**src/rtl/trap_controller_if.sv**
```systemverilog
// Signal bundle between the trap controller, the execute stage and the CSR write port.
// The master modport is the controller's side, the slave modport is the surrounding pipeline.
interface trap_controller_if #(
  parameter int XLEN    = 32,
  parameter int CAUSE_W = 6
);
  logic               exc_valid;
  logic [CAUSE_W-1:0] exc_num;
  logic [XLEN-1:0]    exc_pc;
  logic [XLEN-1:0]    exc_tval;
  logic               irq_pending;
  logic               irq_enable;
  logic [CAUSE_W-1:0] irq_cause;
  logic [XLEN-1:0]    irq_pc;
  logic               mret_valid;
  logic               wfi_valid;
  logic [XLEN-1:0]    wfi_pc;
  logic [XLEN-1:0]    mtvec;
  logic [XLEN-1:0]    mepc;
  logic               req_ready;
  logic               stall;
  logic               flush;
  logic               csr_wr_valid;
  logic               csr_wr_ready;
  logic [11:0]        csr_wr_addr;
  logic [XLEN-1:0]    csr_wr_data;
  logic               redirect_valid;
  logic [XLEN-1:0]    redirect_pc;

  modport master (
    input  exc_valid, exc_num, exc_pc, exc_tval,
    input  irq_pending, irq_enable, irq_cause, irq_pc,
    input  mret_valid, wfi_valid, wfi_pc, mtvec, mepc,
    input  csr_wr_ready,
    output req_ready, stall, flush,
    output csr_wr_valid, csr_wr_addr, csr_wr_data,
    output redirect_valid, redirect_pc
  );

  modport slave (
    output exc_valid, exc_num, exc_pc, exc_tval,
    output irq_pending, irq_enable, irq_cause, irq_pc,
    output mret_valid, wfi_valid, wfi_pc, mtvec, mepc,
    output csr_wr_ready,
    input  req_ready, stall, flush,
    input  csr_wr_valid, csr_wr_addr, csr_wr_data,
    input  redirect_valid, redirect_pc
  );
endinterface

```
**src/rtl/trap_controller.sv**
```systemverilog
// Machine-mode trap sequencer: serialises MEPC/MCAUSE/MTVAL writes over one CSR port,
// then issues a single PC redirect; also handles MRET and WFI.
module trap_controller #(
  parameter int XLEN    = 32,
  parameter int CAUSE_W = 6
) (
  input  logic              clk,
  input  logic              reset_n,
  trap_controller_if.master bus
);

  typedef enum logic [2:0] {
    S_IDLE     = 3'd0,
    S_WR_EPC   = 3'd1,
    S_WR_CAUSE = 3'd2,
    S_WR_TVAL  = 3'd3,
    S_REDIRECT = 3'd4,
    S_WFI_WAIT = 3'd5
  } state_t;

  localparam logic [11:0]     CSR_MEPC   = 12'h341;
  localparam logic [11:0]     CSR_MCAUSE = 12'h342;
  localparam logic [11:0]     CSR_MTVAL  = 12'h343;
  localparam logic [XLEN-1:0] PC_STEP    = XLEN'(3'd4);

  state_t          r_state;
  logic [XLEN-1:0] r_cause;
  logic [XLEN-1:0] r_tval;
  logic [XLEN-1:0] r_target;
  logic            r_flush;
  logic            r_csr_wr_valid;
  logic [11:0]     r_csr_wr_addr;
  logic [XLEN-1:0] r_csr_wr_data;
  logic            r_redirect_valid;
  logic [XLEN-1:0] r_redirect_pc;

  logic [XLEN-1:0] w_base;
  logic [XLEN-1:0] w_irq_cause_ext;
  logic [XLEN-1:0] w_irq_target;
  logic [XLEN-1:0] w_irq_cause_word;
  logic [XLEN-1:0] w_exc_cause_word;
  logic            w_vectored;
  logic            w_csr_fire;
  logic            w_take_irq;

  assign w_base           = {bus.mtvec[XLEN-1:2], 2'b00};
  assign w_vectored       = (bus.mtvec[1:0] == 2'b01);
  assign w_irq_cause_ext  = {{(XLEN-CAUSE_W){1'b0}}, bus.irq_cause};
  // Vector offset wraps modulo 2^XLEN like the PC adder does.
  assign w_irq_target     = w_vectored ? (w_base + (w_irq_cause_ext << 2)) : w_base;
  assign w_irq_cause_word = {1'b1, {(XLEN-1-CAUSE_W){1'b0}}, bus.irq_cause};
  assign w_exc_cause_word = {1'b0, {(XLEN-1-CAUSE_W){1'b0}}, bus.exc_num};
  assign w_csr_fire       = r_csr_wr_valid & bus.csr_wr_ready;
  assign w_take_irq       = bus.irq_pending & bus.irq_enable;

  assign bus.req_ready      = (r_state == S_IDLE);
  assign bus.stall          = (r_state != S_IDLE);
  assign bus.flush          = r_flush;
  assign bus.csr_wr_valid   = r_csr_wr_valid;
  assign bus.csr_wr_addr    = r_csr_wr_addr;
  assign bus.csr_wr_data    = r_csr_wr_data;
  assign bus.redirect_valid = r_redirect_valid;
  assign bus.redirect_pc    = r_redirect_pc;

  // Trap sequencer state, captured trap context and registered outputs.
  always_ff @(posedge clk or negedge reset_n) begin
    if (!reset_n) begin
      r_state          <= S_IDLE;
      r_cause          <= '0;
      r_tval           <= '0;
      r_target         <= '0;
      r_flush          <= 1'b0;
      r_csr_wr_valid   <= 1'b0;
      r_csr_wr_addr    <= 12'h000;
      r_csr_wr_data    <= '0;
      r_redirect_valid <= 1'b0;
      r_redirect_pc    <= '0;
    end else begin
      r_flush          <= 1'b0;
      r_redirect_valid <= 1'b0;
      case (r_state)
        S_IDLE: begin
          if (bus.exc_valid) begin
            r_cause        <= w_exc_cause_word;
            r_tval         <= bus.exc_tval;
            r_target       <= w_base;
            r_flush        <= 1'b1;
            r_csr_wr_valid <= 1'b1;
            r_csr_wr_addr  <= CSR_MEPC;
            r_csr_wr_data  <= bus.exc_pc;
            r_state        <= S_WR_EPC;
          end else if (w_take_irq) begin
            r_cause        <= w_irq_cause_word;
            r_tval         <= '0;
            r_target       <= w_irq_target;
            r_flush        <= 1'b1;
            r_csr_wr_valid <= 1'b1;
            r_csr_wr_addr  <= CSR_MEPC;
            r_csr_wr_data  <= bus.irq_pc;
            r_state        <= S_WR_EPC;
          end else if (bus.mret_valid) begin
            r_target         <= bus.mepc;
            r_flush          <= 1'b1;
            r_redirect_valid <= 1'b1;
            r_redirect_pc    <= bus.mepc;
            r_state          <= S_REDIRECT;
          end else if (bus.wfi_valid) begin
            r_state <= S_WFI_WAIT;
          end else begin
            r_state <= S_IDLE;
          end
        end
        S_WR_EPC: begin
          if (w_csr_fire) begin
            r_csr_wr_addr <= CSR_MCAUSE;
            r_csr_wr_data <= r_cause;
            r_state       <= S_WR_CAUSE;
          end else begin
            r_state <= S_WR_EPC;
          end
        end
        S_WR_CAUSE: begin
          if (w_csr_fire) begin
            r_csr_wr_addr <= CSR_MTVAL;
            r_csr_wr_data <= r_tval;
            r_state       <= S_WR_TVAL;
          end else begin
            r_state <= S_WR_CAUSE;
          end
        end
        S_WR_TVAL: begin
          if (w_csr_fire) begin
            r_csr_wr_valid   <= 1'b0;
            r_csr_wr_addr    <= 12'h000;
            r_csr_wr_data    <= '0;
            r_redirect_valid <= 1'b1;
            r_redirect_pc    <= r_target;
            r_state          <= S_REDIRECT;
          end else begin
            r_state <= S_WR_TVAL;
          end
        end
        S_REDIRECT: begin
          r_state <= S_IDLE;
        end
        S_WFI_WAIT: begin
          // Wake on any pending interrupt; only trap if interrupts are globally enabled.
          if (bus.irq_pending && bus.irq_enable) begin
            r_cause        <= w_irq_cause_word;
            r_tval         <= '0;
            r_target       <= w_irq_target;
            r_csr_wr_valid <= 1'b1;
            r_csr_wr_addr  <= CSR_MEPC;
            r_csr_wr_data  <= bus.wfi_pc + PC_STEP;
            r_state        <= S_WR_EPC;
          end else if (bus.irq_pending) begin
            r_state <= S_IDLE;
          end else begin
            r_state <= S_WFI_WAIT;
          end
        end
        default: begin
          r_csr_wr_valid <= 1'b0;
          r_state        <= S_IDLE;
        end
      endcase
    end
  end

endmodule
```
**src/flat_wrapper.sv**
```systemverilog
// flat-port wrapper written by rule: the top's interface ports become plain ports
module trap_controller_flat 
#(
  parameter int XLEN    = 32,
  parameter int CAUSE_W = 6
)
  (clk, reset_n, bus_exc_valid, bus_exc_num, bus_exc_pc, bus_exc_tval, bus_irq_pending, bus_irq_enable, bus_irq_cause, bus_irq_pc, bus_mret_valid, bus_wfi_valid, bus_wfi_pc, bus_mtvec, bus_mepc, bus_csr_wr_ready, bus_req_ready, bus_stall, bus_flush, bus_csr_wr_valid, bus_csr_wr_addr, bus_csr_wr_data, bus_redirect_valid, bus_redirect_pc);
  trap_controller_if #(.XLEN(XLEN), .CAUSE_W(CAUSE_W)) bus_i ();
  input  logic clk;
  input  logic reset_n;
  input wire logic [$bits(bus_i.exc_valid)-1:0] bus_exc_valid;
  input wire logic [$bits(bus_i.exc_num)-1:0] bus_exc_num;
  input wire logic [$bits(bus_i.exc_pc)-1:0] bus_exc_pc;
  input wire logic [$bits(bus_i.exc_tval)-1:0] bus_exc_tval;
  input wire logic [$bits(bus_i.irq_pending)-1:0] bus_irq_pending;
  input wire logic [$bits(bus_i.irq_enable)-1:0] bus_irq_enable;
  input wire logic [$bits(bus_i.irq_cause)-1:0] bus_irq_cause;
  input wire logic [$bits(bus_i.irq_pc)-1:0] bus_irq_pc;
  input wire logic [$bits(bus_i.mret_valid)-1:0] bus_mret_valid;
  input wire logic [$bits(bus_i.wfi_valid)-1:0] bus_wfi_valid;
  input wire logic [$bits(bus_i.wfi_pc)-1:0] bus_wfi_pc;
  input wire logic [$bits(bus_i.mtvec)-1:0] bus_mtvec;
  input wire logic [$bits(bus_i.mepc)-1:0] bus_mepc;
  input wire logic [$bits(bus_i.csr_wr_ready)-1:0] bus_csr_wr_ready;
  output wire logic [$bits(bus_i.req_ready)-1:0] bus_req_ready;
  output wire logic [$bits(bus_i.stall)-1:0] bus_stall;
  output wire logic [$bits(bus_i.flush)-1:0] bus_flush;
  output wire logic [$bits(bus_i.csr_wr_valid)-1:0] bus_csr_wr_valid;
  output wire logic [$bits(bus_i.csr_wr_addr)-1:0] bus_csr_wr_addr;
  output wire logic [$bits(bus_i.csr_wr_data)-1:0] bus_csr_wr_data;
  output wire logic [$bits(bus_i.redirect_valid)-1:0] bus_redirect_valid;
  output wire logic [$bits(bus_i.redirect_pc)-1:0] bus_redirect_pc;
  assign bus_i.exc_valid = bus_exc_valid;
  assign bus_i.exc_num = bus_exc_num;
  assign bus_i.exc_pc = bus_exc_pc;
  assign bus_i.exc_tval = bus_exc_tval;
  assign bus_i.irq_pending = bus_irq_pending;
  assign bus_i.irq_enable = bus_irq_enable;
  assign bus_i.irq_cause = bus_irq_cause;
  assign bus_i.irq_pc = bus_irq_pc;
  assign bus_i.mret_valid = bus_mret_valid;
  assign bus_i.wfi_valid = bus_wfi_valid;
  assign bus_i.wfi_pc = bus_wfi_pc;
  assign bus_i.mtvec = bus_mtvec;
  assign bus_i.mepc = bus_mepc;
  assign bus_i.csr_wr_ready = bus_csr_wr_ready;
  assign bus_req_ready = bus_i.req_ready;
  assign bus_stall = bus_i.stall;
  assign bus_flush = bus_i.flush;
  assign bus_csr_wr_valid = bus_i.csr_wr_valid;
  assign bus_csr_wr_addr = bus_i.csr_wr_addr;
  assign bus_csr_wr_data = bus_i.csr_wr_data;
  assign bus_redirect_valid = bus_i.redirect_valid;
  assign bus_redirect_pc = bus_i.redirect_pc;
  trap_controller #(.XLEN(XLEN), .CAUSE_W(CAUSE_W)) u_core (.clk(clk), .reset_n(reset_n), .bus(bus_i));
endmodule
```
**config.mk**
```make
export PLATFORM = asap7
export DESIGN_NAME = trap_controller_flat
export DESIGN_NICKNAME = d
export VERILOG_FILES = /design/src/rtl/trap_controller_if.sv /design/src/rtl/trap_controller.sv /design/src/flat_wrapper.sv
export SDC_FILE = /design/constraint.sdc
export NUM_CORES = 1
export LEC_CHECK = 0
export BUFFER_PORTS_ARGS = -buffer_cell BUFx4_ASAP7_75t_R
export CORE_MARGIN = 3
export CORE_UTILIZATION = 50
export CORNER = BC
export DETAILED_ROUTE_END_ITERATION = 8
export GPL_TIMING_DRIVEN = 0
export PLACE_DENSITY = 0.9
export SLEW_MARGIN = 20
export SYNTH_ARGS = -nofsm -noshare
export SYNTH_HDL_FRONTEND = slang
export SYNTH_SLANG_ARGS = --single-unit
```
**constraint.sdc**
```tcl
# times in ps, capacitances in fF
create_clock -name clk -period 220 [get_ports clk]
set_input_delay 0 -clock clk [delete_from_list [all_inputs] [get_ports clk]]
set_output_delay 0 -clock clk [all_outputs]
set_load 0.5 [all_outputs]
```
-- After elaboration in Yosys (flattened, before gate mapping)
Index checks and enable logic that the tools add are counted.
- add/sub/neg operators: 2
- equal/unequal tests: 15
- multiplexer cells: 55
- bitwise gates (word level): 3
- reductions and logical operators: 12
- operators by type and width (kind ; number):
    two-way mux 32 bit ; 20
    case mux 32 bit (2 select lines) ; 4
    case mux 32 bit (5 select lines) ; 1
    two-way mux 12 bit ; 6
    case mux 12 bit (5 select lines) ; 1
    adder 32 x 3 -> 32 bit (second input constant) ; 1
    adder 32 x 8 -> 32 bit ; 1
    two-way mux 3 bit ; 7
    case mux 3 bit (5 select lines) ; 1
    two-way mux 1 bit ; 12
    != test 2 x 1 -> 1 bit (second input constant) ; 4
    == test 3 x 2 -> 1 bit (second input constant) ; 2
    == test 3 bit (second input constant) ; 2
    != test 2 bit (second input constant) ; 3
    AND reduction 3 bit ; 2
    AND reduction 6 bit ; 1
    AND reduction 5 bit ; 1
    nonzero test 5 bit ; 1
    != test 4 x 3 -> 1 bit (second input constant) ; 1
    case mux 1 bit (4 select lines) ; 1
    AND reduction 4 bit ; 1
    nonzero test 2 bit ; 2
    == test 3 x 1 -> 1 bit (second input constant) ; 1
    zero test 3 bit ; 1
    other kinds (9) ; 10
- register bits after elaboration: 178
- input bits: 212
- output and inout bits: 81
- word-level logic and storage cells: 97

-- Logic depth before layout (Yosys ltp)
Gate-level depths: netlist of the first run.
- depth after elaboration: 5
- gate-level depth with buffers: 11
- mapped depth without buffers: 10

-- Worst setup path after synthesis of the first run
Ideal clock, no wire load.
- path kind: register to register
- start: register u_core.r_state[2]
- end: register u_core.r_redirect_pc[24], in the netlist u_core.bus.redirect_pc[24]
- setup time: 15.2 ps
- data arrival time: 229.2 ps
- data required time: 204.8 ps
- path slack: -24.4 ps
- cell stages (with the launch flop): 11
- path buffers: 2
- clock period less this slack: 244.4 ps
- cell sequence: DFFASRHQNx1 INVx2 OR2x2 BUFx3 INVx2 AND3x1 AOI22x1 INVx1 BUFx2 OA211x2 AOI21x1
- cells in the longest elaborated chain, start to end: 3
- elaborated cells between the ends (all ways): 9
- those cells by class: eq/ne (5); mux (1); reduce/logical (3)
- RTL lines (element ; RTL line ; text):
    from (decl) ; trap_controller.sv:26 ; state_t r_state;
    from (signal assigned) ; trap_controller.sv:68 ; r_state <= S_IDLE;
    from (signal assigned) ; trap_controller.sv:91 ; r_state <= S_WR_EPC;
    from (signal assigned) ; trap_controller.sv:100 ; r_state <= S_WR_EPC;
    == test 3 x 2 -> 1 bit or zero test 3 bit (tied branches) ; trap_controller.sv:81 ; case (r_state)
    != test 2 x 1 -> 1 bit (no line), or another cell as far along ; - ;
    AND reduction 5 bit (no line) ; - ;
    to (signal assigned) ; trap_controller.sv:105 ; r_redirect_pc <= bus.mepc;
    to (signal assigned) ; trap_controller.sv:137 ; r_redirect_pc <= r_target;
    to (decl) ; trap_controller.sv:35 ; logic [XLEN-1:0] r_redirect_pc;
Parallel ways exist; a longest one is shown, timed or not.
A chain may end at the register's enable or synchronous reset.

-- Worst setup path after layout of the first run
- start: register u_core.r_state[0]
- end: register u_core.r_target[14]
- cells in the longest elaborated chain, start to end: 3
- elaborated cells between the ends (all ways): 7
- those cells by class: eq/ne (3); mux (1); reduce/logical (3)
- RTL lines (element ; RTL line ; text):
    == test 3 bit or zero test 3 bit (tied branches) ; trap_controller.sv:81 ;
    != test 2 x 1 -> 1 bit (no line), or another cell as far along ; - ;
    AND reduction 3 bit (no line) ; - ;
    to (signal assigned) ; trap_controller.sv:86 ; r_target <= w_base;
    to (signal assigned) ; trap_controller.sv:95 ; r_target <= w_irq_target;
    to (signal assigned) ; trap_controller.sv:102 ; r_target <= bus.mepc;
    to (decl) ; trap_controller.sv:29 ; logic [XLEN-1:0] r_target;
Parallel ways exist; a longest one is shown, timed or not.

==> results of run 1 <==
-- power by group through the flow --
stage	clock, mW	combinational [mW]	sequential [mW]
6_report	1.05	0.693	0.706
2_1_floorplan	0	0.245	0.720
3_3_place_gp	0	0.452	0.724
4_1_cts	1.03	0.601	0.706
5_1_grt	1.07	0.707	0.706
3_5_place_dp	0	0.462	0.722
-- sequential cells by signal (all words and copies together), names as in the netlist --
signal                     flops
u_core.r_cause                 7
u_core.r_target               32
u_core.r_tval                 32
u_core.r_state                 3
u_core.bus.csr_wr_data        32
u_core.bus.flush               1
u_core.bus.redirect_pc        32
u_core.bus.csr_wr_addr         3
u_core.bus.csr_wr_valid        1
u_core.bus.redirect_valid      1
-- through the flow --
step | power (mW) | TNS [ps] | hold slack (ps)
finish | 2.45 | -1312 | -2.44
floorplan | 0.965 | -387 | -16.9
detailed placement | 1.18 | -2898 | 10.8
global placement | 1.18 | -2605 | 22.7
global route | 2.48 | -1552 | -0.690
CTS | 2.33 | -83.1 | -21.8
-- placed cells by master (no fill, tap or decap), types with 6 or more instances in the layout --
| master | n |
|---|---|
| AO21x1_ASAP7_75t_R | 57 |
| OA211x2_ASAP7_75t_R | 46 |
| AO32x1_ASAP7_75t_R | 38 |
| DFFASRHQNx1_ASAP7_75t_R | 144 |
| INVx1_ASAP7_75t_R | 151 |
| AND5x1_ASAP7_75t_R | 12 |
| AND4x1_ASAP7_75t_R | 21 |
| NAND2x1_ASAP7_75t_R | 89 |
| OAI21x1_ASAP7_75t_R | 8 |
| OR2x2_ASAP7_75t_R | 11 |
| TIELOx1_ASAP7_75t_R | 7 |
| OR3x1_ASAP7_75t_R | 29 |
| BUFx2_ASAP7_75t_R | 537 |
| AND2x2_ASAP7_75t_R | 69 |
| AOI22x1_ASAP7_75t_R | 9 |
| XNOR2x2_ASAP7_75t_R | 34 |
| OAI22x1_ASAP7_75t_R | 6 |
| AND4x2_ASAP7_75t_R | 6 |
| AO22x1_ASAP7_75t_R | 11 |
| OA21x2_ASAP7_75t_R | 55 |
| AOI21x1_ASAP7_75t_R | 83 |
| AND3x1_ASAP7_75t_R | 56 |
| BUFx3_ASAP7_75t_R | 52 |
| AO221x1_ASAP7_75t_R | 17 |
| BUFx4_ASAP7_75t_R | 280 |
| BUFx10_ASAP7_75t_R | 16 |
| TIEHIx1_ASAP7_75t_R | 144 |
| OA222x2_ASAP7_75t_R | 27 |
| XOR2x2_ASAP7_75t_R | 8 |
| BUFx6f_ASAP7_75t_R | 32 |
| BUFx12f_ASAP7_75t_R | 6 |
-- cell type report --
type                            count  area (um2)
Timing Repair inverter              1      0.0583
Clock inverter                      9        1.04
Fill cell                        1015        54.6
Tap cell                          126        3.67
Inverter                          156        6.98
Timing Repair Buffer              821        70.4
Sequential cell                   144        54.6
Tie cell                          151        6.60
Multi-Input combinational cell    732        81.3
Buffer                             92        9.26
Clock buffer                       23        4.53
-- tightest hold or removal path, cell delays in order --
cell and delay (ps):
BUFx2_ASAP7_75t_R 10, BUFx2_ASAP7_75t_R 11, BUFx2_ASAP7_75t_R 11, BUFx4_ASAP7_75t_R 16
BUFx2_ASAP7_75t_R 43
-- routing by layer --
layer	vias to the layer above	routed length (um)
M1	5813	-
M2	8917	1620
M3	2548	3240
M4	610	1370
M5	10	796
M6	6	1
M7	-	15
-- repair_timing --
item / CTS / global route
hold buffers: 350 / 140
cloned: 7 / 3
resized for setup: 44 / 60
hold endpoints to repair: 223 / 93
setup endpoints to repair: 135 / 132
setup buffers: 20 / 24
pin swaps: 8 / 14
-- cells by family after synthesis --
| group | after synthesis | synth area share [%] |
|---|---|---|
| simple gates | 317 | 19.7 |
| xor+xnor | 44 | 4.74 |
| flops | 144 | 36.5 |
| buf+inv | 251 | 9.49 |
| compound gates | 368 | 29.3 |
| fa+ha+maj | 2 | 0.224 |
| other cells | 2 | 0.0585 |
-- worst max path at each step --
stage,end,depth (start not counted)
2_1_floorplan,u_core.bus.redirect_pc[24]$_DFFE_PN0P_,10
3_3_place_gp,u_core.bus.redirect_pc[29]$_DFFE_PN0P_,10
3_5_place_dp,u_core.bus.redirect_pc[25]$_DFFE_PN0P_,10
4_1_cts,u_core.bus.redirect_pc[25]$_DFFE_PN0P_,9
5_1_grt,u_core.r_target[28]$_DFFE_PN0P_,11
6_report,u_core.r_target[14]$_DFFE_PN0P_,10
==> results by stage, run 1 <==
Yosys:
- The total of flip-flops plus latches after synthesis is 144.
- The share of the synthesized area in the top cell type is 36.5%.
- In the synthesized netlist the dominant register cell turns out to be DFFASRHQNx1_ASAP7_75t_R.
- After synthesis, the netlist uses 43 different library cells.
- The sequential fraction of the synthesis area is 36.5%.
- By area the synthesized netlist is led by DFFASRHQNx1_ASAP7_75t_R (36%), AOI21x1_ASAP7_75t_R (6.5%), NAND2x1_ASAP7_75t_R (5.3%).
- The average instance area after synthesis is 0.133 um2.
- For this run, the number of Yosys warnings is 1.
- Counting flops with an async set or reset pin after synthesis yields a share of 100%.
- Yosys instantiated no cell more often than INVx1_ASAP7_75t_R.
- The instance count of the mapped netlist is 1,128.
- The cell area after technology mapping is 150 um2.
- The biggest area consumer among synthesized cells is DFFASRHQNx1_ASAP7_75t_R.
- In the synthesized netlist, the cells that appear most often are INVx1_ASAP7_75t_R (154), DFFASRHQNx1_ASAP7_75t_R (144), NAND2x1_ASAP7_75t_R (90).

Clock tree:
- The number of buffers on the longest clock path is 2.
- The tree is rooted in a BUFx4_ASAP7_75t_R.
- Counting the buffers created by CTS gives 17.
- Clock latency on the worst-skew pair, taken at its later pin, is 64 ps.
- After clock tree synthesis, the clock-pin slew on the worst setup and hold paths is 17 ps.
- The maximum level of the CTS H-tree is 4.
- The clock net in this run drives a total of about 140 sinks.
- TritonCTS built the clock tree.

Critical path:
- The critical path buffer and inverter count is 4.
- Walking the worst path, the cells encountered are NAND2x1 > OR2x2 > INVx4 > BUFx3 > OAI21x1 > BUFx3 > OA21x2 > BUFx6f > AO221x1 > OA21x2.
- The worst register-to-register path ends at u_core.r_target[14]$_DFFE_PN0P_.
- STA classifies the critical path endpoint as a flop.
- STA puts the critical path data required time at 269 ps.
- The worst setup path is launched from a flop.
- The largest stage delay on the critical path is 52 ps.
- Across all register-to-register paths, the minimum setup slack is -19 ps.
- The largest fanout on the critical path is 5.
- The origin of the critical flop-to-flop path is u_core.r_state[0]$_DFF_PN0_.
- The dominant delay contributor by cell family on the critical path is compound AO/OA/AOI/OAI gates.
- The cell with the biggest individual delay on the critical path is DFFASRHQNx1_ASAP7_75t_R.
- The depth of the most critical reg-to-reg path is 10.
- The most critical setup path has its startpoint at u_core.r_state[0]$_DFF_PN0_.
- The worst setup path is of the flop to flop kind.
- STA puts the critical path data arrival time at 288 ps.

Timing:
- In the post-route analysis, the smallest setup slack over all paths is -19.3 ps.
- Timing would allow up to 4180 MHz.
- Setup repair after global routing could not meet its margin everywhere.
- Subtracting the final worst setup slack from the clock period gives approximately 240 ps.
- The share of the clock period used by the worst path is 109%.
- Across the routed clock network, the largest skew measured is 4.26 ps.
- The number of endpoints with negative hold slack in the final report is 4.
- The count of pins over their slew limit is 0.
- The relative slew slack is 63.9%.
- Setup violations remaining at the end of the flow were counted as between 100 and 150.
- At the pin with the least slew margin, the transition time is 116 ps.
- The worst hold slack across all endpoints is -2.44 ps.

Finish:
- The final antenna diode count is 0.
- In the final layout, the share of cells above drive strength 1 is 57.7%.
- The area overhead of the layout relative to synthesis is 59.3%.
- Measured on the finished design, the core utilization comes to 81.4%.
- At the end of the flow, the number of nets in the layout was 2,329.
- The design area is 238 um2.
- The count of placed standard cells in the final layout, fillers left out is 2,255.

Pwr:
- Combinational cells account for between 20 and 30% of the total power.
- Sequential cells account for between 20% and 30% of the total power.
- The switching power share of the total is a little under a third.
- Cell internal power was estimated by the tool at around 1.7 mW.
- The total power divided by cell area is 10,300 nW/um2.
- The clock network power share is 42.9%.
- The static power due to leakage is between 150 and 200 nW.
- The analysis attributes to net switching a power of around 0.76 mW.
- The worst supply voltage drop on vdd is 6460 uV.

Die:
- The die is 23.3 um tall.
- The initial utilization of the core area, before any placement, comes to 51.1%.
- The floorplan step defined a die boundary enclosing 543 um2.
- The floorplan core area is slightly below 300 um2.
- For this design the top-level I/O count stands at around 300.
- Row generation in the floorplan step produced 63 rows.
- The x dimension of the die is 23.3 um.

Drt:
- The average detailed-routed wire length per instance is 3.12 um.
- The post-route antenna net violation count is 0.
- The DRC violation count after routing is 0.
- Across all layers, the routed design uses between 15,000 and 20,000 vias.
- The via density per instance is about 8.
- The first detailed-routing pass ran for 4 iterations.
- The initial detailed-routing violation count is 632.
- Wires add up to 7040 um.

Global route:
- The number of global-route vias before repair is 15,100.
- The maximum number of pins on one net before global-route repair is 63.
- Global routing consumed, on the M2 layer, 24.5% of the routing resources.
- The M3 usage is 26.5%.
- Global routing consumed, over all layers together, a little over an eighth of the routing resources.
- The layer flagged by global routing as most heavily used is M3.
- The M4 layer usage reported by global route is roughly 6.2%.
- The first-pass GRT wire length is slightly below 9000 um.
- The total overflow reported by the global router is 0.

Flow run:
- Across the run, the number of max-cap violations was 0.

Placed design:
- The congestion estimate from routability-driven global placement came to a little over 0.6.
- Detailed placement finished with a half-perimeter wire length of 4170 um.
- Counting tap cells, the placed design contains a total of around 1,700 instances.
- The worst slack at placement is -48.4 ps.
- Port buffering added 279 buffers.
- The total placed instance area is about 190 um2.

Outcome:
- The final reports fail on hold timing, setup timing.
- The flow ran to the end, but the final reports show violations.

Hold path:
- In this run the worst hold path is classified as input port to asynchronous set/reset pin.
Note: power is estimated with default switching activity, not from simulation.
==> run 2: changes to the inputs <==
==> constraint.sdc (replaced) <==
# times in ps, capacitances in fF
create_clock -name clk -period 220 [get_ports clk]
set_input_delay 44 -clock clk [delete_from_list [all_inputs] [get_ports clk]]
set_output_delay 44 -clock clk [all_outputs]
set_load 0.5 [all_outputs]
==> run 2 against run 1 <==
The flow finishes with violations (setup timing). Utilization down 11 points. Via count down 21%. Global-route usage is 1.9 points lower. Sequential share of layout area up 3.5 points. Total power decreased by 12%. Design area is 13% lower. Die area stayed put. Critical path depth stayed put. Register-to-register slack worse by 7 ps. Clock power down 8%. Critical endpoint is now u_core.bus.csr_wr_data[8]$_DFFE_PN0P_. Largest cell class unchanged.
==> results by stage, run 2 (synthesis gave the netlist of run 1 again) <==
Drt:
- The initial detailed-routing violation count is 401 (was 632).
- The via density per instance was 7.86 (was 7.94).
- The DRC violation count after routing is 0 (unchanged).
- The total iterations of the first detailed-routing run was 4 (unchanged).
- The detailed-route via count is 14,200 (was 17,900).
- The average detailed-routed wire length per instance came to 3.01 um (was 3.12 um).
- The routed wire length is 5420 um (was 7040 um).
- The post-route antenna net violation count is 0 (unchanged).

Global route:
- The total overflow reported by the global router is 0 (unchanged).
- The global router's overall resource usage was 11.4% (was 13.3%).
- The first-pass GRT wire length is 7530 um (was 8860 um).
- The maximum number of pins on one net before global-route repair came to 62 (was 63).
- The number of global-route vias before repair is 12,600 (was 15,100).

Finish:
- The share of final-layout standard cells stronger than drive strength 1 is 47.1% (was 57.7%).
- The design area is 207 um2 (was 238 um2).
- The fill cell total of the finished layout is 1,328 (was 1,015).
- The area of the multi-input gates is 82.3 um2 (was 81.3 um2).
- The net count of the finished layout came to 1,877 (was 2,329).
- The area occupied by registers is 54.6 um2 (unchanged).
- The area overhead of the layout relative to synthesis came to 38.4% (was 59.3%).
- Most frequent cells in the layout: BUFx4_ASAP7_75t_R (278), INVx1_ASAP7_75t_R (151), DFFASRHQNx1_ASAP7_75t_R (144), TIEHIx1_ASAP7_75t_R (144), BUFx2_ASAP7_75t_R (86) (was BUFx2_ASAP7_75t_R (537), BUFx4_ASAP7_75t_R (280), INVx1_ASAP7_75t_R (151)).
- The most common cell after layout, fill and taps aside is BUFx4_ASAP7_75t_R (was BUFx2_ASAP7_75t_R).
- The final antenna diode count is 0 (unchanged).

Clock tree:
- The number of buffers on the longest clock path was 2 (unchanged).
- The number of buffers created by CTS is 17 (unchanged).
- The cell chosen for the clock root was BUFx4_ASAP7_75t_R (unchanged).
- The clock sink count is 144 (unchanged).
- The maximum level of the CTS H-tree is 4 (unchanged).
- The insertion delay to the later sink of the worst-skew pair is 64 ps (about the same).
- The clock transition time at the flip-flop clock pins of the worst setup and hold paths came to 12 ps (was 17 ps).
- The CTS tree is done (unchanged).

Critical path:
- The largest fanout on the critical path is 7 (was 5).
- The cell with the biggest individual delay on the critical path is DFFASRHQNx1_ASAP7_75t_R (unchanged).
- The arrival time at the worst endpoint is 297 ps (was 288 ps).
- Ordered list of cells on the worst path: BUFx3 > BUFx6f > OR3x1 > BUFx6f > AO21x2 > OA21x2 > BUFx6f > BUFx12f > NAND2x2 > OA21x2 (was NAND2x1 > OR2x2 > INVx4 > BUFx3 > OAI21x1 > BUFx3 > OA21x2 > BUFx6f > AO221x1 > OA21x2).
- The required time reported for the critical path endpoint is 270 ps (was 269 ps).
- The cell with the most instances on the worst path is BUFx6f_ASAP7_75t_R.
- The largest stage delay on the critical path is 47 ps (was 52 ps).
- The kind of end point of the critical path is a flop (unchanged).
- The startpoint type of the worst setup path is a flop (unchanged).
- The classification of the worst setup path was flop to flop (unchanged).

Pwr:
- The worst supply voltage drop on vdd is 5090 uV (was 6460 uV).
- The cell internal power dissipation is 1.49 mW (was 1.69 mW).
- The switching power share of the total was 30.8% (was 31.0%).
- The overall power of the completed layout is 2.16 mW (was 2.45 mW).
- The total power divided by cell area is 10,400 nW/um2 (was 10,300 nW/um2).
- The clock network power share came to 44.5% (was 42.9%).
- The power spent charging and discharging nets is 0.666 mW (was 0.760 mW).
- The combinational share of power is 22.8% (was 28.3%).
- The share of power burned in registers was 32.7% (was 28.8%).
- The static power due to leakage is 145 nW (was 164 nW).

Placed design:
- The last weighted congestion value of the routability-driven placer is 0.611 (about the same).
- The number of buffers inserted by port buffering came to 279 (unchanged).
- The worst slack at placement is -53.4 ps (was -48.4 ps).
- The total placed instance area is 190 um2 (about the same).
- The total half-perimeter wirelength after legalization and detailed placement is 4190 um (was 4170 um).

Timing:
- The relative slew slack came to 50.4% (was 63.9%).
- The count of pins over their slew limit was 0 (unchanged).
- The minimum clock period after layout is 246 ps (was 239 ps).
- The total setup violations reported at the end of the flow is 106 (was 131).
- The number of endpoints with negative hold slack in the final report was 0 (was 4).
- Setup repair after global routing missed its margin: yes (unchanged).
- The final-layout setup total negative slack came to -1380 ps (was -1312 ps).
- The measured slew at the worst slew-check pin is 159 ps (was 116 ps).
- The maximum achievable frequency is 4060 MHz (was 4180 MHz).
- The final worst clock skew was 3.79 ps (was 4.26 ps).
- The worst setup slack after layout is -26.2 ps (was -19.3 ps).
- The share of the clock period used by the worst path is 112% (was 109%).

Die:
- The y dimension of the die was 23.3 um (unchanged).
- The floorplan core area was 293 um2 (unchanged).
- The number of rows created at floorplan is 63 (unchanged).
- The effective utilization at floorplan is 51.1% (unchanged).
- The top-level I/O count is 293 (unchanged).
- The x dimension of the die was 23.3 um (unchanged).
- The area enclosed by the die boundary came to 543 um2 (unchanged).

Flow run:
- The max-capacitance violation count is 0 (unchanged).

Hold path:
- The type of the most critical hold path was input port to flop (was input port to asynchronous set/reset pin).

Outcome:
- Result of the run: complete, but fails checks (unchanged).
- Violated checks: setup timing (was hold timing, setup timing).
==> run 2: per-layer routing <==
layer / routed length, um / vias to the layer above / track usage [%] / share of wire, %
M1: - / 4907 / - / -
M2: 1450 / 7344 / 21.5 / 27
M3: 2350 / 1548 / 20.6 / 43
M4: 1010 / 360 / 6.49 / 19
M5: 610 / 8 / 8.02 / 11
M6: 2 / 0 / 0 / 0.037
M7: 0 / - / 0 / 0
==> run 2: worst paths after layout <==
check | start | slack (ps) | endpoint | cells after the start
worst max-delay path | u_core.r_state[0]$_DFF_PN0_ | -26 | u_core.bus.csr_wr_data[8]$_DFFE_PN0P_ | 10
worst min-delay path | bus_exc_tval[29] | 2 | u_core.r_tval[29]$_DFFE_PN0P_ | 2
worst max register to register | u_core.r_state[0]$_DFF_PN0_ | -26 | u_core.bus.csr_wr_data[8]$_DFFE_PN0P_ | 10
worst min register to register | u_core.bus.redirect_pc[6]$_DFFE_PN0P_ | 39 | u_core.bus.redirect_pc[6]$_DFFE_PN0P_ | 1
max in group asynchronous | reset_n | 104 | u_core.bus.csr_wr_data[13]$_DFFE_PN0P_ | 5
min in group asynchronous | reset_n | 8 | u_core.bus.csr_wr_data[18]$_DFFE_PN0P_ | 3
==> run 2: critical path: cells and delay by family (launching register included) <==
family          cells  cell delay [ps]
buf+inv             5               90
compound gates      3               60
flops               1               47
simple gates        2               29
==> run 2: final cells by class <==
type | count | share of cell area (%)
Tie cell | 151 | 3.19
Timing Repair inverter | 1 | 0.0423
Buffer | 91 | 4.58
Timing Repair Buffer | 371 | 18.4
Multi-Input combinational cell | 731 | 39.8
Tap cell | 126 | 1.77
Clock inverter | 11 | 0.563
Clock buffer | 21 | 1.92
Sequential cell | 144 | 26.4
Inverter | 156 | 3.37
==> run 2: stage by stage <==
stage          util [%]  hold WS [ps]  cells
2_1_floorplan         -          27.1   1277
3_3_place_gp       64.8          38.1   1682
3_5_place_dp       65.0          38.7   1684
4_1_cts            68.9         0.460   1764
5_1_grt            70.7         0.152   1803
6_report           70.7          2.05   1803
==> run 2: repair_timing <==
item | in CTS | in global routing
cloned | 12 | 2
hold buffers | 12 | 21
pin swaps | 8 | 26
resized for setup | 79 | 51
setup buffers | 26 | 18
endpoints found under the setup margin | 129 | 136
hold endpoints to repair | 42 | 22
==> run 2: power groups by stage <==
| stage | combinational [mW] | clock, mW | sequential (mW) |
|---|---|---|---|
| CTS | 0.472 | 0.960 | 0.706 |
| global route | 0.508 | 0.991 | 0.706 |
| finish | 0.493 | 0.961 | 0.706 |
| global placement | 0.455 | 0 | 0.724 |
| floorplan | 0.248 | 0 | 0.720 |
| detailed placement | 0.465 | 0 | 0.722 |
==> run 3: changes to the inputs <==
Settings changed: RECOVER_POWER set to 100.
==> run 3 against run 2 <==
The run still ends with setup timing unresolved. Sequential power hardly changed. Combinational power is 1% lower. Die area stayed put. Non-clock buffer count stayed put. Worst hold slack better by 0.49 ps. Critical path depth stayed put.
==> results by stage, run 3 (synthesis gave the netlist of run 1 again) <==
Clock tree:
- The clock sink count is 144 (unchanged).
- The number of buffers on the longest clock path is 2 (unchanged).
- The number of buffers created by CTS is 17 (unchanged).
- The CTS tree is done (unchanged).
- The cell chosen for the clock root is BUFx4_ASAP7_75t_R (unchanged).
- The clock transition time at the flip-flop clock pins of the worst setup and hold paths came to 12 ps (about the same).
- The insertion delay to the later sink of the worst-skew pair is 64 ps (about the same).
- The maximum level of the CTS H-tree is 4 (unchanged).

Finish:
- The design area is 207 um2 (about the same).
- The area overhead of the layout relative to synthesis is 38.0% (was 38.4%).
- The area of the multi-input gates is 82.3 um2 (unchanged).
- The most common cell after layout, fill and taps aside is BUFx4_ASAP7_75t_R (unchanged).
- The share of final-layout standard cells stronger than drive strength 1 is 47.1% (unchanged).
- The count of placed standard cells in the final layout, fillers left out is 1,803 (unchanged).
- Most frequent cells in the layout: BUFx4_ASAP7_75t_R (278), INVx1_ASAP7_75t_R (151), DFFASRHQNx1_ASAP7_75t_R (144), TIEHIx1_ASAP7_75t_R (144), BUFx2_ASAP7_75t_R (89) (was BUFx4_ASAP7_75t_R (278), INVx1_ASAP7_75t_R (151), DFFASRHQNx1_ASAP7_75t_R (144), TIEHIx1_ASAP7_75t_R (144), BUFx2_ASAP7_75t_R (86)).
- The final antenna diode count is 0 (unchanged).
- The area occupied by registers was 54.6 um2 (unchanged).
- The net count of the finished layout came to 1,877 (unchanged).
- The fill cell total of the finished layout came to 1,334 (was 1,328).

Timing:
- The worst hold slack across all endpoints is 2.53 ps (was 2.05 ps).
- The worst setup slack after layout is -26.2 ps (about the same).
- Setup repair after global routing missed its margin: yes (unchanged).
- The final-layout setup total negative slack is -1503 ps (was -1380 ps).
- The relative slew slack is 37.0% (was 50.4%).
- The total setup violations reported at the end of the flow is 148 (was 106).
- The minimum clock period after layout is 246 ps (about the same).
- The count of pins over their slew limit is 0 (unchanged).
- The measured slew at the worst slew-check pin is 202 ps (was 159 ps).
- The share of the clock period used by the worst path came to 112% (about the same).
- The maximum achievable frequency is 4060 MHz (about the same).
- The number of endpoints with negative hold slack in the final report came to 0 (unchanged).
- The final worst clock skew is 3.08 ps (was 3.79 ps).

Drt:
- The total M3 wirelength after detailed routing is 2350 um (about the same).
- The initial detailed-routing violation count is 433 (was 401).
- The DRC violation count after routing was 0 (unchanged).
- The length of routed M4 wiring is 1020 um (was 1010 um).
- The routed wire length is 5420 um (about the same).
- The average detailed-routed wire length per instance is 3.00 um (was 3.01 um).
- The via density per instance is 7.81 (was 7.86).
- The detailed-route via count is 14,100 (was 14,200).
- The post-route antenna net violation count came to 0 (unchanged).
- The total iterations of the first detailed-routing run is 4 (unchanged).
- The total routed wire length on the M2 layer is 1440 um (was 1450 um).

Global route:
- The maximum number of pins on one net before global-route repair is 62 (unchanged).
- The number of global-route vias before repair is 12,600 (unchanged).
- The global router's overall resource usage is 11.4% (unchanged).
- The total overflow reported by the global router is 0 (unchanged).
- The first-pass GRT wire length was 7530 um (unchanged).

Die:
- The area enclosed by the die boundary came to 543 um2 (unchanged).
- The effective utilization at floorplan was 51.1% (unchanged).
- The x dimension of the die came to 23.3 um (unchanged).
- The y dimension of the die is 23.3 um (unchanged).
- The number of rows created at floorplan was 63 (unchanged).
- The top-level I/O count was 293 (unchanged).
- The floorplan core area is 293 um2 (unchanged).

Flow run:
- The max-capacitance violation count is 0 (unchanged).

Pwr:
- The total power divided by cell area was 10,400 nW/um2 (about the same).
- The worst supply voltage drop on vdd is 5090 uV (about the same).
- The static power due to leakage is 144 nW (was 145 nW).

Critical path:
- The arrival time at the worst endpoint came to 296 ps (was 297 ps).
- The origin of the critical flop-to-flop path is u_core.r_state[0]$_DFF_PN0_ (unchanged).
- The largest fanout on the critical path is 7 (unchanged).
- The depth of the most critical reg-to-reg path is 10 (unchanged).
- The startpoint type of the worst setup path is a flop (unchanged).
- The required time reported for the critical path endpoint is 269 ps (was 270 ps).
- The minimum setup slack among reg-to-reg paths was -26 ps (about the same).
- The classification of the worst setup path is flop to flop (unchanged).
- The endpoint of the lowest-slack register-to-register path is u_core.bus.csr_wr_data[9]$_DFFE_PN0P_ (was u_core.bus.csr_wr_data[8]$_DFFE_PN0P_).
- The kind of end point of the critical path was a flop (unchanged).

Hold path:
- The worst hold path endpoint is u_core.r_tval[29]$_DFFE_PN0P_ (unchanged).
- The worst hold path stage count came to 2 (unchanged).
- The type of the most critical hold path was input port to flop (unchanged).
- The startpoint of the worst hold path is bus_exc_tval[29] (unchanged).

Placed design:
- The cell total after placement was 1,684 (unchanged).
- The last weighted congestion value of the routability-driven placer is 0.611 (unchanged).
- The worst slack at placement is -53.4 ps (unchanged).
- The number of buffers inserted by port buffering is 279 (unchanged).
- The total half-perimeter wirelength after legalization and detailed placement was 4190 um (unchanged).
- The total placed instance area was 190 um2 (unchanged).

Outcome:
- Violated checks: setup timing (unchanged).
- Result of the run: complete, but fails checks (unchanged).
==> run 3: layout make-up <==
cell class                      count  share of cell area, %
Multi-Input combinational cell    731                   39.9
Sequential cell                   144                   26.4
Timing Repair Buffer              371                   18.2
Buffer                             91                   4.59
Inverter                          156                   3.37
Tie cell                          151                   3.20
Clock buffer                       21                   1.93
Tap cell                          126                   1.78
Clock inverter                     11                  0.565
Timing Repair inverter              1                 0.0424
==> run 3: how the worst max path moves through the flow <==
stage	end	start	slack (ps)
after floorplan	u_core.bus.csr_wr_data[26]$_DFFE_PN0P_	bus_wfi_pc[6]	-24
after global placement	u_core.bus.csr_wr_data[26]$_DFFE_PN0P_	bus_wfi_pc[6]	-51
after detailed placement	u_core.bus.csr_wr_data[29]$_DFFE_PN0P_	bus_wfi_pc[5]	-53
after CTS	bus_req_ready	u_core.r_state[0]$_DFF_PN0_	-23
after global routing	u_core.bus.csr_wr_data[9]$_DFFE_PN0P_	u_core.r_state[0]$_DFF_PN0_	-28
final	u_core.bus.csr_wr_data[9]$_DFFE_PN0P_	u_core.r_state[0]$_DFF_PN0_	-26
==> run 3: what timing repair did <==
action | CTS | global route
resized for setup | 79 | 51
setup buffers | 26 | 18
endpoints found under the setup margin | 129 | 136
cloned | 12 | 2
hold buffers | 12 | 21
pin swaps | 8 | 26
hold endpoints to repair | 42 | 22
==> run 3: metal layers <==
| metal | part of all wire (%) | global-route usage [%] | vias up |
|---|---|---|---|
| M7 | 0 | 0 | - |
| M6 | 0.055 | 0 | 0 |
| M5 | 11 | 8.02 | 6 |
| M4 | 19 | 6.49 | 340 |
| M3 | 43 | 20.6 | 1528 |
| M2 | 27 | 21.5 | 7307 |
| M1 | - | - | 4907 |
==> run 3: through the flow <==
stage	util [%]	total power [mW]
4_1_cts	68.9	2.14
3_5_place_dp	65.0	1.19
6_report	70.5	2.16
2_1_floorplan	-	0.968
5_1_grt	70.5	2.20
3_3_place_gp	64.8	1.18
==> run 3: worst max-delay path, cell delays in order (launching register included) <==
cell and delay [ps]:
DFFASRHQNx1_ASAP7_75t_R 48, BUFx3_ASAP7_75t_R 21, BUFx6f_ASAP7_75t_R 14, OR3x1_ASAP7_75t_R 21, BUFx6f_ASAP7_75t_R 16, AO21x2_ASAP7_75t_R 21, OA21x2_ASAP7_75t_R 23, BUFx6f_ASAP7_75t_R 22
BUFx12f_ASAP7_75t_R 17, NAND2x2_ASAP7_75t_R 7, OA21x2_ASAP7_75t_R 16
==> run 3: where the power goes <==
| part | internal [mW] | switching (mW) | total (mW) | leakage (nW) |
|---|---|---|---|---|
| sequential | 0.698 | 0.00795 | 0.706 | 16.4 |
| combinational | 0.259 | 0.229 | 0.488 | 124 |
| clock | 0.532 | 0.429 | 0.962 | 4.46 |
| total | 1.49 | 0.666 | 2.16 | 144 |
